<file path="config.mk">
export PLATFORM = asap7
export DESIGN_NAME = button_chord_encoder
export DESIGN_NICKNAME = d
export VERILOG_FILES = /design/src/rtl/button_chord_encoder.sv
export SDC_FILE = /design/constraint.sdc
export NUM_CORES = 1
export LEC_CHECK = 0
export BUFFER_PORTS_ARGS = -buffer_cell BUFx2_ASAP7_75t_R
export CAP_MARGIN = 20
export CORE_MARGIN = 1
export CORE_UTILIZATION = 30
export CORNER = BC
export DETAILED_ROUTE_END_ITERATION = 8
export GPL_ROUTABILITY_DRIVEN = 0
export PLACE_DENSITY = 0.45
export SLEW_MARGIN = 20
export SYNTH_ARGS = -nofsm -noshare
export SYNTH_HDL_FRONTEND = slang
export SYNTH_SLANG_ARGS = --single-unit
</file>
<file path="constraint.sdc">
# times in ps, capacitances in fF
create_clock -name clk_48 -period 280 [get_ports clk_48]
set_input_delay 70 -clock clk_48 [delete_from_list [all_inputs] [get_ports clk_48]]
set_output_delay 70 -clock clk_48 [all_outputs]
set_load 5 [all_outputs]
</file>
<file path="src/rtl/button_chord_encoder.sv">
// Pushbutton chord encoder: synchronises and debounces four active-low keys,
// accumulates every key held during one press episode, and on full release
// emits the chord as a one-clock button code followed by a holdoff gap.
//
// state   | meaning
// --------+-----------------------------------------------------------------
// IDLE    | no keys held, ready to start a new chord
// COLLECT | at least one key held, OR-ing every held key into the chord
// GAP     | code just emitted; wait out holdoff and a full release
module button_chord_encoder #(
    parameter int DEBOUNCE_CYCLES = 960000,
    parameter int HOLDOFF_CYCLES  = 2400000
) (
    input  logic       clk_48,
    input  logic       reset_n,
    input  logic [3:0] buttons_n,
    output logic [3:0] code,
    output logic       busy,
    output logic [3:0] debounced
);

    localparam int DB_W = $clog2(DEBOUNCE_CYCLES + 1);
    localparam int HO_W = $clog2(HOLDOFF_CYCLES + 1);
    localparam logic [DB_W-1:0] DB_LAST = DB_W'(DEBOUNCE_CYCLES - 1);
    localparam logic [DB_W-1:0] DB_ONE  = DB_W'(1);
    localparam logic [HO_W-1:0] HO_DONE = HO_W'(HOLDOFF_CYCLES);
    localparam logic [HO_W-1:0] HO_ONE  = HO_W'(1);

    typedef enum logic [1:0] {
        IDLE    = 2'd0,
        COLLECT = 2'd1,
        GAP     = 2'd2
    } state_t;

    logic [3:0]      sync_a;
    logic [3:0]      sync_b;
    logic [3:0]      pressed;
    state_t          state;
    state_t          state_next;
    logic [3:0]      chord;
    logic [3:0]      chord_next;
    logic [3:0]      code_next;
    logic [HO_W-1:0] hold_cnt;
    logic [HO_W-1:0] hold_next;

    // Two-flop synchroniser; resets to the released level so no phantom press.
    always_ff @(posedge clk_48 or negedge reset_n) begin
        if (!reset_n) begin
            sync_a <= 4'hF;
            sync_b <= 4'hF;
        end else begin
            sync_a <= buttons_n;
            sync_b <= sync_a;
        end
    end

    assign pressed = ~sync_b;

    for (genvar i = 0; i < 4; i++) begin : g_debounce
        logic [DB_W-1:0] db_cnt;

        // Accept a new level only after DEBOUNCE_CYCLES consecutive mismatching clocks.
        always_ff @(posedge clk_48 or negedge reset_n) begin
            if (!reset_n) begin
                db_cnt       <= '0;
                debounced[i] <= 1'b0;
            end else if (pressed[i] == debounced[i]) begin
                db_cnt <= '0;
            end else if (db_cnt == DB_LAST) begin
                debounced[i] <= pressed[i];
                db_cnt       <= '0;
            end else begin
                db_cnt <= db_cnt + DB_ONE;
            end
        end
    end

    // Next-state and datapath decisions; code defaults to idle so it pulses one clock.
    always_comb begin
        state_next = state;
        chord_next = chord;
        code_next  = 4'h0;
        hold_next  = hold_cnt;
        case (state)
            IDLE: begin
                if (debounced != 4'h0) begin
                    chord_next = debounced;
                    state_next = COLLECT;
                end
            end
            COLLECT: begin
                chord_next = chord | debounced;
                if (debounced == 4'h0) begin
                    code_next  = chord;
                    hold_next  = '0;
                    state_next = GAP;
                end
            end
            GAP: begin
                if (hold_cnt != HO_DONE) begin
                    hold_next = hold_cnt + HO_ONE;
                end
                // A key still held after holdoff keeps us here until it is released.
                if ((hold_cnt == HO_DONE) && (debounced == 4'h0)) begin
                    state_next = IDLE;
                end
            end
            default: begin
                state_next = IDLE;
            end
        endcase
    end

    // State, chord, holdoff counter and registered outputs.
    always_ff @(posedge clk_48 or negedge reset_n) begin
        if (!reset_n) begin
            state    <= IDLE;
            chord    <= 4'h0;
            code     <= 4'h0;
            hold_cnt <= '0;
            busy     <= 1'b0;
        end else begin
            state    <= state_next;
            chord    <= chord_next;
            code     <= code_next;
            hold_cnt <= hold_next;
            busy     <= (state_next != IDLE);
        end
    end

endmodule

</file>
* Word level (Yosys, flattened, before mapping)
Cells that the tools add are included.
** Cells by class
- Multiply operators :: 0
- Bitwise gates (word level) :: 6
- Shift-type cells :: 0
- Equality and inequality tests :: 15
- Magnitude comparators :: 0
- Reduce and logical (&&, ||, !) cells :: 13
- $add $sub $neg :: 5
- Div/mod/pow operators :: 0
- Multiplexer cells :: 19
** Operator list (number)
- $mux W20 :: 8
- $add A20 B1 Y20 const B :: 4
- $eq A20 B20 Y1 const B :: 4
- $mux W22 :: 2
- $pmux W22 S2 :: 1
- $add A22 B1 Y22 const B :: 1
- $eq A22 B22 Y1 const B :: 1
- $ne A22 B22 Y1 const B :: 1
- $mux W4 :: 3
- $reduce_and A2 Y1 :: 5
- $pmux W4 S2 :: 1
- $mux W2 :: 3
- $ne A2 B2 Y1 const B :: 3
- $pmux W2 S3 :: 1
- $reduce_bool A2 Y1 :: 3
- $eq A1 B1 Y1 :: 4
- $logic_not A4 Y1 :: 1
- $not A1 Y1 :: 4
- $not A4 Y4 :: 1
- $or A4 B4 Y4 :: 1
- $reduce_bool A4 Y1 :: 1
- $reduce_and A3 Y1 :: 1
- $eq A2 B1 Y1 const B :: 1
- $eq A2 B2 Y1 const B :: 1
- 2 further kinds :: 2
** Word-level totals
- Input port bits :: 6
- Latch bits :: 0
- Word-level logic and storage cells :: 73
- Memories kept :: 0
- Bits in registers :: 125
- ROM bits :: 0
- Memory bits (writable) :: 0

* Longest topological paths before layout
Gate-level depths: netlist (run 1).
- Depth after elaboration :: 5
- Mapped depth :: 8
- Mapped depth without buffers :: 6

* Least setup slack after synthesis (run 1)
OpenSTA, ideal clock, no wires.
- Kind :: reg2reg
- Start point :: register g_debounce[1].db_cnt[0]
- End point :: register g_debounce[1].db_cnt[18]
- Cell stages (with the launch flop) :: 8
- Library setup time :: 14.6 ps
- Period minus slack after synthesis :: 276.5 ps
- Data required time :: 265.4 ps
- Data arrival time :: 261.9 ps
- Setup slack :: 3.5 ps
- Cells stage by stage :: DFFASRHQNx1 OR5x1 OR5x1 BUFx3 OR4x1 OR4x1 XOR2x2 AND2x4
** Between the ends
- Cells in the longest elaborated chain, start to end :: 3
- Elaborated cells on any way between the ends :: 4
- Classes of those cells :: add/sub: 1; eq/ne: 1; mux: 2
** Ends and longest elaborated chain
- start, declared :: line 60 : logic [DB_W-1:0] db_cnt;
- start signal, assigned :: line 73 : db_cnt <= db_cnt + DB_ONE;
- $add A20 B1 Y20 / $eq A20 B20 Y1 (equally long branches) :: line 73, 69
- $mux W20 (*) :: line 69 : end else if (db_cnt == DB_LAST) begin
- $mux W20 (*) :: line 67 : end else if (pressed[i] == debounced[i]) begin
Every way passes the cells marked *; elsewhere a longest branch is shown, timed or not.
A chain may end at the register's enable or synchronous reset.

* Final worst setup path (run 1)
- Start point :: register g_debounce[1].db_cnt[2]
- End point :: register g_debounce[1].db_cnt[18]
The elaborated chain is that of the path after synthesis.

==> results.py, run 1 <==
metrics = {
    "outcome": {
        "status": "finished clean",
    },
    "logic_synthesis": {
        "synth_top_area_share_pct": 55.11,
        "yosys.cell_count.top_type": "DFFASRHQNx1",
        "synth_area_per_cell_um2": 0.1613,
        "netlist_instances": 533,
        "yosys.area.top_type": "DFFASRHQNx1",
        "synth_cell_types": 26,
        "synthTopCellsByCount": "DFFASRHQNx1, AND3x1, NAND2x1",
        "yosys-top-cells-area": "DFFASRHQNx1, AND3x1, NAND2x1, OR3x1, XOR2x2",
        "ys_seq_area_share_pct": 55.11,
        "ys_async_sr_fraction_pct": 100.0,
        "synth_seq_cells": 125,
        "ys_warn_count": 1,
        "netlist_area_um2": 85.98,
        "synth_ff_type": "DFFASRHQNx1",
    },
    "sta": {
        "fmax_mhz": 3873,
        "setup_viol": 0,
        "skew_ps": 4.875,
        "maxSlewHeadroom_pct": 60.07,
        "worstMarginPinSlew_ps": 127.8,
        "rsz0062_at_grt": "false",
        "tns_ps": 0,
        "fin_crit_ps": 258.2,
        "finalCritPeriodShare_pct": 92.21,
        "hold_viol": 0,
        "setup_ws_ps": 21.82,
        "slew_violations": 0,
    },
    "cts": {
        "cts_tree": "done",
        "clkLatencyLatePin_ps": 63,
        "cts_buffers": 17,
        "htree_levels": 4,
        "clock-sinks": 125,
        "postCtsSetupBuffers": 0,
        "root_buffer": "BUFx4",
        "cts_resized": 0,
        "ctsHoldBuffers": 0,
        "clk_pin_slew_ps": 13,
        "cts.path.max_buffers": 2,
    },
    "pwr": {
        "total_power_w": 0.001184,
        "power.density_nw_per_um2": 11580,
        "leakage_nw": 46.35,
        "vdd.ir_drop.worst_mv": 4.588,
    },
    "drt": {
        "first_iter_violations": 117,
        "num_vias": 5398,
        "drt-total-wl_um": 1492,
        "avgRoutedWirePerCell_um": 1.785,
        "ant_nets": 0,
        "drc": 0,
        "first_pass_iters": 3,
        "via_per_inst": 6.457,
    },
    "worst_setup_path": {
        "cp.arrival_ps": 305,
        "required_ps": 327,
        "cp-end-kind": "register",
        "critical_path_class": "register to register",
        "worst_setup_path_start_kind": "register",
        "crit_fanout": 5,
    },
    "finish": {
        "final_util_pct": 36.13,
        "syn2layout_area_growth_pct": 18.89,
        "drive_above_1_share_pct": 23.17,
        "final_nets": 706,
        "antennaDiodeCount": 0,
    },
    "die": {
        "start_util_pct": 30.39,
        "pin_count": 15,
        "fp.dieW_um": 18.93,
        "row_count": 62,
        "core_um2": 282.9,
        "fp.dieArea_um2": 358.3,
        "die_h_um": 18.93,
    },
    "run": {
        "drv_cap": 0,
    },
    "global_route": {
        "grt_first_pass_wirelength_um": 2470,
        "grt_start_max_net_pins": 41,
        "grt_usage_pct": 5.276,
        "first_global_vias": 5033,
        "grt_overflow": 0,
    },
    "place": {
        "io_buffers": 14,
        "post-place-ws_ps": 26.41,
        "hpwl_um": 1021,
    },
    "worst_hold_path": {
        "hold_class": "input pin to register",
    },
}
-- logic make-up (layout without fill, tap and decap cells) --
family          Yosys count  after routing  synth area share, %
xor+xnor                 29             29                5.410
other cells               1            125              0.05087
buf+inv                  46            101                2.781
compound gates           54             54                6.987
simple gates            278            278                29.66
flops                   125            125                55.11
-- final timing paths --
path                                          from                  endpoint  slack (ps)  depth (start not counted)
min in group asynchronous                  reset_n  g_debounce[0].db_cnt[16]          20                          1
hold reg to reg                          sync_a[2]                 sync_b[2]          30                          1
hold / removal                        buttons_n[0]                 sync_a[0]           6                          1
max in group asynchronous                  reset_n  g_debounce[2].db_cnt[17]         183                          2
setup reg to reg           g_debounce[1].db_cnt[2]  g_debounce[1].db_cnt[18]          22                          6
setup / recovery           g_debounce[1].db_cnt[2]  g_debounce[1].db_cnt[18]          22                          6
-- worst max-delay path, cell delays in order, from the launching register on --
cell	delay, ps
DFFASRHQNx1	48
OR5x1	37
OR5x1	37
OR4x1	38
OR4x1	39
XOR2x2	29
AND2x4	13
-- sequential cells by signal, indices dropped and copies added, names as in the netlist --
name,flops
busy,1
code,4
hold_cnt,22
chord,4
sync_a,4
state,2
debounced,4
g_debounce.db_cnt,80
sync_b,4
-- cell usage in the layout, fill, tap and decap left out, drive strengths merged --
master / instances
NAND3: 1
OR2: 24
TIEHI: 125
OA21: 8
XNOR2: 7
OR4: 27
XOR2: 22
INV: 45
OR5: 14
AND4: 7
DFFASRHQN: 125
AOI21: 7
NOR3: 1
CKINVDC: 1
AO21: 6
OR3: 41
AND3: 68
OA211: 5
NAND2: 51
AND2: 31
BUF: 55
AND5: 2
OAI21: 28
NOR2: 11
-- final cells by class --
| type | count | area [um^2] |
|---|---|---|
| tie cells | 125 | 5.468 |
| fillers | 1362 | 180.7 |
| well taps | 124 | 3.616 |
| repair buffers | 36 | 3.018 |
| clock buffers | 19 | 3.835 |
| multi-input cells | 361 | 36.16 |
| clock inverters | 12 | 1.254 |
| inverters | 34 | 1.487 |
| flip-flops and latches | 125 | 47.39 |
-- where the power goes --
group | internal [W] | total, W | switching (W)
clock network | 0.000411 | 0.000724 | 0.000314
registers | 0.000391 | 0.000398 | 0.00000701
logic | 0.0000187 | 0.0000619 | 0.0000432
-- metal layers --
layer	global-route usage, %	vias to the layer above	wire length (um)
M1	-	2057	-
M2	12.44	3165	656
M3	10.44	155	745
M4	1.607	21	69
M5	1.351	0	20
M6	0	0	0
M7	0	-	0
-- stage by stage --
stage          std cells  hold WS [ps]  instance area (um^2)
2_1_floorplan        657         30.83                 91.40
3_3_place_gp         805         31.32                 97.13
3_5_place_dp         805         31.30                 97.13
4_1_cts              836         3.645                 102.2
5_1_grt              836        0.9958                 102.2
6_report             836         5.818                 102.2
Note: power is estimated with default switching activity, not from simulation.
==> run 2, diff against run 1 <==
--- a/config.mk
+++ b/config.mk
@@ -10,6 +10,7 @@
 export CORE_MARGIN = 1
 export CORE_UTILIZATION = 30
 export CORNER = BC
+export CTS_BUF_LIST = BUFx4_ASAP7_75t_R BUFx8_ASAP7_75t_R
 export DETAILED_ROUTE_END_ITERATION = 8
 export GPL_ROUTABILITY_DRIVEN = 0
 export PLACE_DENSITY = 0.45
==> results.py, run 2 (same netlist as run 1, synthesis figures left out) <==
metrics = {
    "pwr": {
        "vdd.ir_drop.worst_mv": 4.496,
        "total_power_w": 0.001056,
        "leakage_nw": 45.26,
        "power.density_nw_per_um2": 10410,
    },
    "sta": {
        "worstMarginPinSlew_ps": 124.1,
        "fin_crit_ps": 257.5,
        "maxSlewHeadroom_pct": 61.22,
        "setup_viol": 0,
        "fmax_mhz": 3883,
        "finalCritPeriodShare_pct": 91.98,
        "slew_violations": 0,
        "rsz0062_at_grt": "false",
        "skew_ps": 4.696,
        "hold_viol": 0,
        "tns_ps": 0,
    },
    "place": {
        "hpwl_um": 1021,
        "io_buffers": 14,
    },
    "worst_setup_path": {
        "crit_fanout": 5,
        "critical_path_class": "register to register",
        "worst_setup_path_start_kind": "register",
        "required_ps": 323,
        "cp-end-kind": "register",
        "cp.arrival_ps": 301,
    },
    "cts": {
        "ctsHoldBuffers": 0,
        "clkLatencyLatePin_ps": 59,
        "cts_buffers": 17,
        "clock-sinks": 125,
        "clk_pin_slew_ps": 14,
        "postCtsSetupBuffers": 0,
        "cts_resized": 0,
        "htree_levels": 4,
        "cts_tree": "done",
        "cts.path.max_buffers": 2,
        "root_buffer": "BUFx4",
    },
    "outcome": {
        "status": "finished clean",
    },
    "drt": {
        "first_pass_iters": 3,
        "num_vias": 5380,
        "ant_nets": 0,
        "via_per_inst": 6.435,
        "first_iter_violations": 109,
        "drc": 0,
        "wl_m3_um": 738,
        "wirelength_m2_um": 665,
        "avgRoutedWirePerCell_um": 1.782,
        "drt-total-wl_um": 1490,
        "m4_length_um": 64,
    },
    "die": {
        "fp.dieArea_um2": 358.3,
        "pin_count": 15,
        "fp.dieW_um": 18.93,
        "die_h_um": 18.93,
        "start_util_pct": 30.39,
        "row_count": 62,
        "core_um2": 282.9,
    },
    "finish": {
        "regMostFlops": "g_debounce.db_cnt",
        "mostFrequentLayoutCells": "DFFASRHQNx1, TIEHIx1, AND3x1, NAND2x1, OR3x1",
        "final_nets": 706,
        "largest_register_ffs": 80,
        "antennaDiodeCount": 0,
        "reg_top3": "g_debounce.db_cnt: 80 flops, hold_cnt: 22 flops",
        "drive_above_1_share_pct": 23.17,
        "syn2layout_area_growth_pct": 17.94,
    },
    "global_route": {
        "grt_usage_pct": 5.270,
        "first_global_vias": 5038,
        "grt_first_pass_wirelength_um": 2466,
        "grt_start_max_net_pins": 41,
        "grt_overflow": 0,
    },
    "run": {
        "drv_cap": 0,
    },
    "worst_hold_path": {
        "hold_class": "input pin to register",
    },
}
==> run 2: cell types whose count changed in the layout (fill, tap and decap cells not counted) <==
cell	change
BUFx10	-16
BUFx8	+16
BUFx12	-2
INVx2	+2
==> run 2: path summary, 6_finish.rpt <==
| check | startpoint | endpoint | slack, ps | cells after the start |
|---|---|---|---|---|
| worst max-delay path | g_debounce[1].db_cnt[2] | g_debounce[1].db_cnt[18] | 22 | 6 |
| worst min-delay path | buttons_n[0] | sync_a[0] | 9 | 1 |
| worst max register to register | g_debounce[1].db_cnt[2] | g_debounce[1].db_cnt[18] | 22 | 6 |
| worst min register to register | sync_a[2] | sync_b[2] | 29 | 1 |
| max in group asynchronous | reset_n | g_debounce[3].db_cnt[12] | 181 | 2 |
| min in group asynchronous | reset_n | g_debounce[0].db_cnt[16] | 23 | 1 |
==> run 2: cell type report <==
| class | instances | area [um^2] |
|---|---|---|
| Clock buffer | 17 | 2.901 |
| Tap cell | 124 | 3.616 |
| Tie cell | 125 | 5.468 |
| Timing Repair Buffer | 36 | 3.018 |
| Multi-Input combinational cell | 361 | 36.16 |
| Sequential cell | 125 | 47.39 |
| Inverter | 34 | 1.487 |
| Fill cell | 1366 | 181.5 |
| Clock inverter | 14 | 1.371 |
==> run 2: report_power, final <==
| group | switching [W] | leakage (nW) | internal [W] |
|---|---|---|---|
| Combinational | 0.0000431 | 29.2 | 0.0000187 |
| Sequential | 0.00000701 | 12.7 | 0.000390 |
| Clock | 0.000300 | 3.36 | 0.000296 |
| Total | 0.000350 | 45.3 | 0.000705 |
==> run 2: critical path: stages, from the launching register on <==
cell         delay [ps]
DFFASRHQNx1          48
OR5x1                37
OR5x1                37
OR4x1                38
OR4x1                39
XOR2x2               29
AND2x4               13
==> run 2: per-layer routing <==
| layer | vias to the layer above | GRT usage (%) | part of all wire [%] |
|---|---|---|---|
| M1 | 2057 | - | - |
| M2 | 3162 | 12.45 | 45 |
| M3 | 141 | 10.38 | 50 |
| M4 | 20 | 1.640 | 4.3 |
| M5 | 0 | 1.351 | 1.3 |
| M6 | 0 | 0 | 0 |
| M7 | - | 0 | 0 |
==> run 2: through the flow <==
step / std cells / setup WS (ps) / utilization (%) / instance area, um^2 / hold WS, ps
final: 836 / 22.47 / 35.84 / 101.4 / 9.147
after global routing: 836 / 16.72 / 35.84 / 101.4 / 3.670
after CTS: 836 / 22.83 / 35.84 / 101.4 / 6.836
after detailed placement: 805 / 26.41 / 34.33 / 97.13 / 31.30
after global placement: 805 / 28.86 / 34.33 / 97.13 / 31.32
after floorplan: 657 / 3.484 / - / 91.40 / 30.83
==> run 3, diff against run 2 <==
--- a/config.mk
+++ b/config.mk
@@ -11,9 +11,10 @@
 export CORE_UTILIZATION = 30
 export CORNER = BC
 export CTS_BUF_LIST = BUFx4_ASAP7_75t_R BUFx8_ASAP7_75t_R
+export CTS_CLUSTER_SIZE = 20
 export DETAILED_ROUTE_END_ITERATION = 8
 export GPL_ROUTABILITY_DRIVEN = 0
-export PLACE_DENSITY = 0.45
+export PLACE_DENSITY = 0.55
 export SLEW_MARGIN = 20
 export SYNTH_ARGS = -nofsm -noshare
 export SYNTH_HDL_FRONTEND = slang
==> results.py, run 3 (same netlist as run 1, synthesis figures left out) <==
metrics = {
    "outcome": {
        "status": "finished clean",
    },
    "sta": {
        "finalCritPeriodShare_pct": 91.57,
        "slew_violations": 0,
        "hold_viol": 0,
        "setup_viol": 0,
        "fin_crit_ps": 256.4,
        "tns_ps": 0,
        "hold_slack_ps": 10.22,
        "maxSlewHeadroom_pct": 59.33,
        "worstMarginPinSlew_ps": 130.1,
        "fmax_mhz": 3900,
        "rsz0062_at_grt": "false",
        "skew_ps": 3.828,
    },
    "drt": {
        "first_iter_violations": 90,
        "num_vias": 5362,
        "drt-total-wl_um": 1363,
        "via_per_inst": 6.399,
        "ant_nets": 0,
        "first_pass_iters": 3,
        "avgRoutedWirePerCell_um": 1.626,
        "drc": 0,
    },
    "cts": {
        "clock-sinks": 125,
        "htree_levels": 4,
        "clk_pin_slew_ps": 14,
        "ctsHoldBuffers": 0,
        "cts_tree": "done",
        "postCtsSetupBuffers": 0,
        "cts_buffers": 17,
        "clkLatencyLatePin_ps": 58,
        "cts_resized": 0,
        "cts.path.max_buffers": 2,
        "root_buffer": "BUFx4",
    },
    "finish": {
        "antennaDiodeCount": 0,
        "design_area_um2": 101.4,
        "largest_register_ffs": 80,
        "mostFrequentLayoutCells": "DFFASRHQNx1, TIEHIx1, AND3x1, NAND2x1, OR3x1",
        "reg_top3": "g_debounce.db_cnt: 80 flops, hold_cnt: 22 flops",
        "stdcell_count": 838,
        "syn2layout_area_growth_pct": 17.91,
        "seqCellArea_um2": 47.39,
        "drive_above_1_share_pct": 23.39,
        "final_nets": 707,
        "fillers": 1390,
        "multiInputGateArea_um2": 36.16,
        "regMostFlops": "g_debounce.db_cnt",
    },
    "worst_setup_path": {
        "crit_family": "simple AND/OR/NAND/NOR gates",
        "path_cells": "OR5x1 -> OR5x1 -> OR4x1 -> OR4x1 -> XOR2x2 -> AND2x4",
        "required_ps": 322,
        "crit_fanout": 5,
        "crit_slowest_cell": "DFFASRHQNx1",
        "worst_setup_path_start_kind": "register",
        "cp.arrival_ps": 299,
        "critical_path_class": "register to register",
        "slowest_delay_ps": 49,
        "worst-path-buf-inv": 0,
        "cp-end-kind": "register",
    },
    "global_route": {
        "grt_usage_pct": 4.902,
        "grt_start_max_net_pins": 51,
        "grt_first_pass_wirelength_um": 2323,
        "grt_overflow": 0,
        "first_global_vias": 4919,
    },
    "place": {
        "io_buffers": 14,
        "hpwl_um": 961.4,
        "dp.cells": 806,
        "dpl_cell_area_um2": 97.28,
    },
    "die": {
        "fp.dieW_um": 18.93,
        "core_um2": 282.9,
        "die_h_um": 18.93,
        "row_count": 62,
        "fp.dieArea_um2": 358.3,
        "start_util_pct": 30.39,
        "pin_count": 15,
    },
    "pwr": {
        "power.density_nw_per_um2": 10250,
        "vdd.ir_drop.worst_mv": 3.110,
        "p_comb_share_pct": 6.0,
        "p_sw_w": 0.0003339,
        "p_int_w": 0.0007052,
        "sequentialPowerShare_pct": 38.2,
        "leakage_nw": 45.60,
        "pwr-share-clk_pct": 55.8,
        "swShare_pct": 32.13,
    },
    "worst_hold_path": {
        "hold_class": "input pin to register",
    },
    "run": {
        "drv_cap": 0,
    },
}
-- run 3: path summary, 6_finish.rpt --
kind                            slack [ps]                       end                     from  cells past startpoint
worst max register to register          24  g_debounce[1].db_cnt[18]  g_debounce[1].db_cnt[2]                      6
worst max-delay path                    24  g_debounce[1].db_cnt[18]  g_debounce[1].db_cnt[2]                      6
worst min register to register          31                 sync_b[3]                sync_a[3]                      1
worst min-delay path                    10                 sync_a[0]             buttons_n[0]                      1
min in group asynchronous               30  g_debounce[2].db_cnt[12]                  reset_n                      1
max in group asynchronous              174  g_debounce[1].db_cnt[11]                  reset_n                      2
-- run 3: area by class of cell --
| cell class | instances | area share [%] |
|---|---|---|
| Sequential cell | 125 | 46.74 |
| Timing Repair Buffer | 37 | 3.121 |
| Clock inverter | 15 | 1.179 |
| Tie cell | 125 | 5.393 |
| Inverter | 34 | 1.467 |
| Clock buffer | 17 | 2.862 |
| Tap cell | 124 | 3.567 |
| Multi-Input combinational cell | 361 | 35.67 |
-- run 3: per-layer routing --
layer / vias to the layer above / routed length, um / part of all wire, % / track usage [%]
M7: - / 0 / 0 / 0
M6: 0 / 0 / 0 / 0
M5: 0 / 22 / 1.6 / 1.306
M4: 28 / 71 / 5.2 / 1.640
M3: 166 / 651 / 48 / 9.205
M2: 3108 / 619 / 45 / 11.98
M1: 2060 / - / - / -
-- run 3: through the flow --
| step | power [W] | setup WS (ps) | utilization [%] |
|---|---|---|---|
| floorplan | 0.0004458 | 3.484 | - |
| global placement | 0.0004685 | 30.28 | 34.38 |
| detailed placement | 0.0004685 | 28.11 | 34.38 |
| CTS | 0.001051 | 23.82 | 35.83 |
| global route | 0.001076 | 17.96 | 35.83 |
| finish | 0.001039 | 23.60 | 35.83 |
-- run 3: power groups by stage --
stage	Clock, W	Combinational [W]	Sequential [W]
floorplan	0	0.0000383	0.000407
global placement	0	0.0000619	0.000407
detailed placement	0	0.0000618	0.000407
CTS	0.000592	0.0000621	0.000398
global route	0.000612	0.0000669	0.000397
finish	0.000580	0.0000621	0.000397
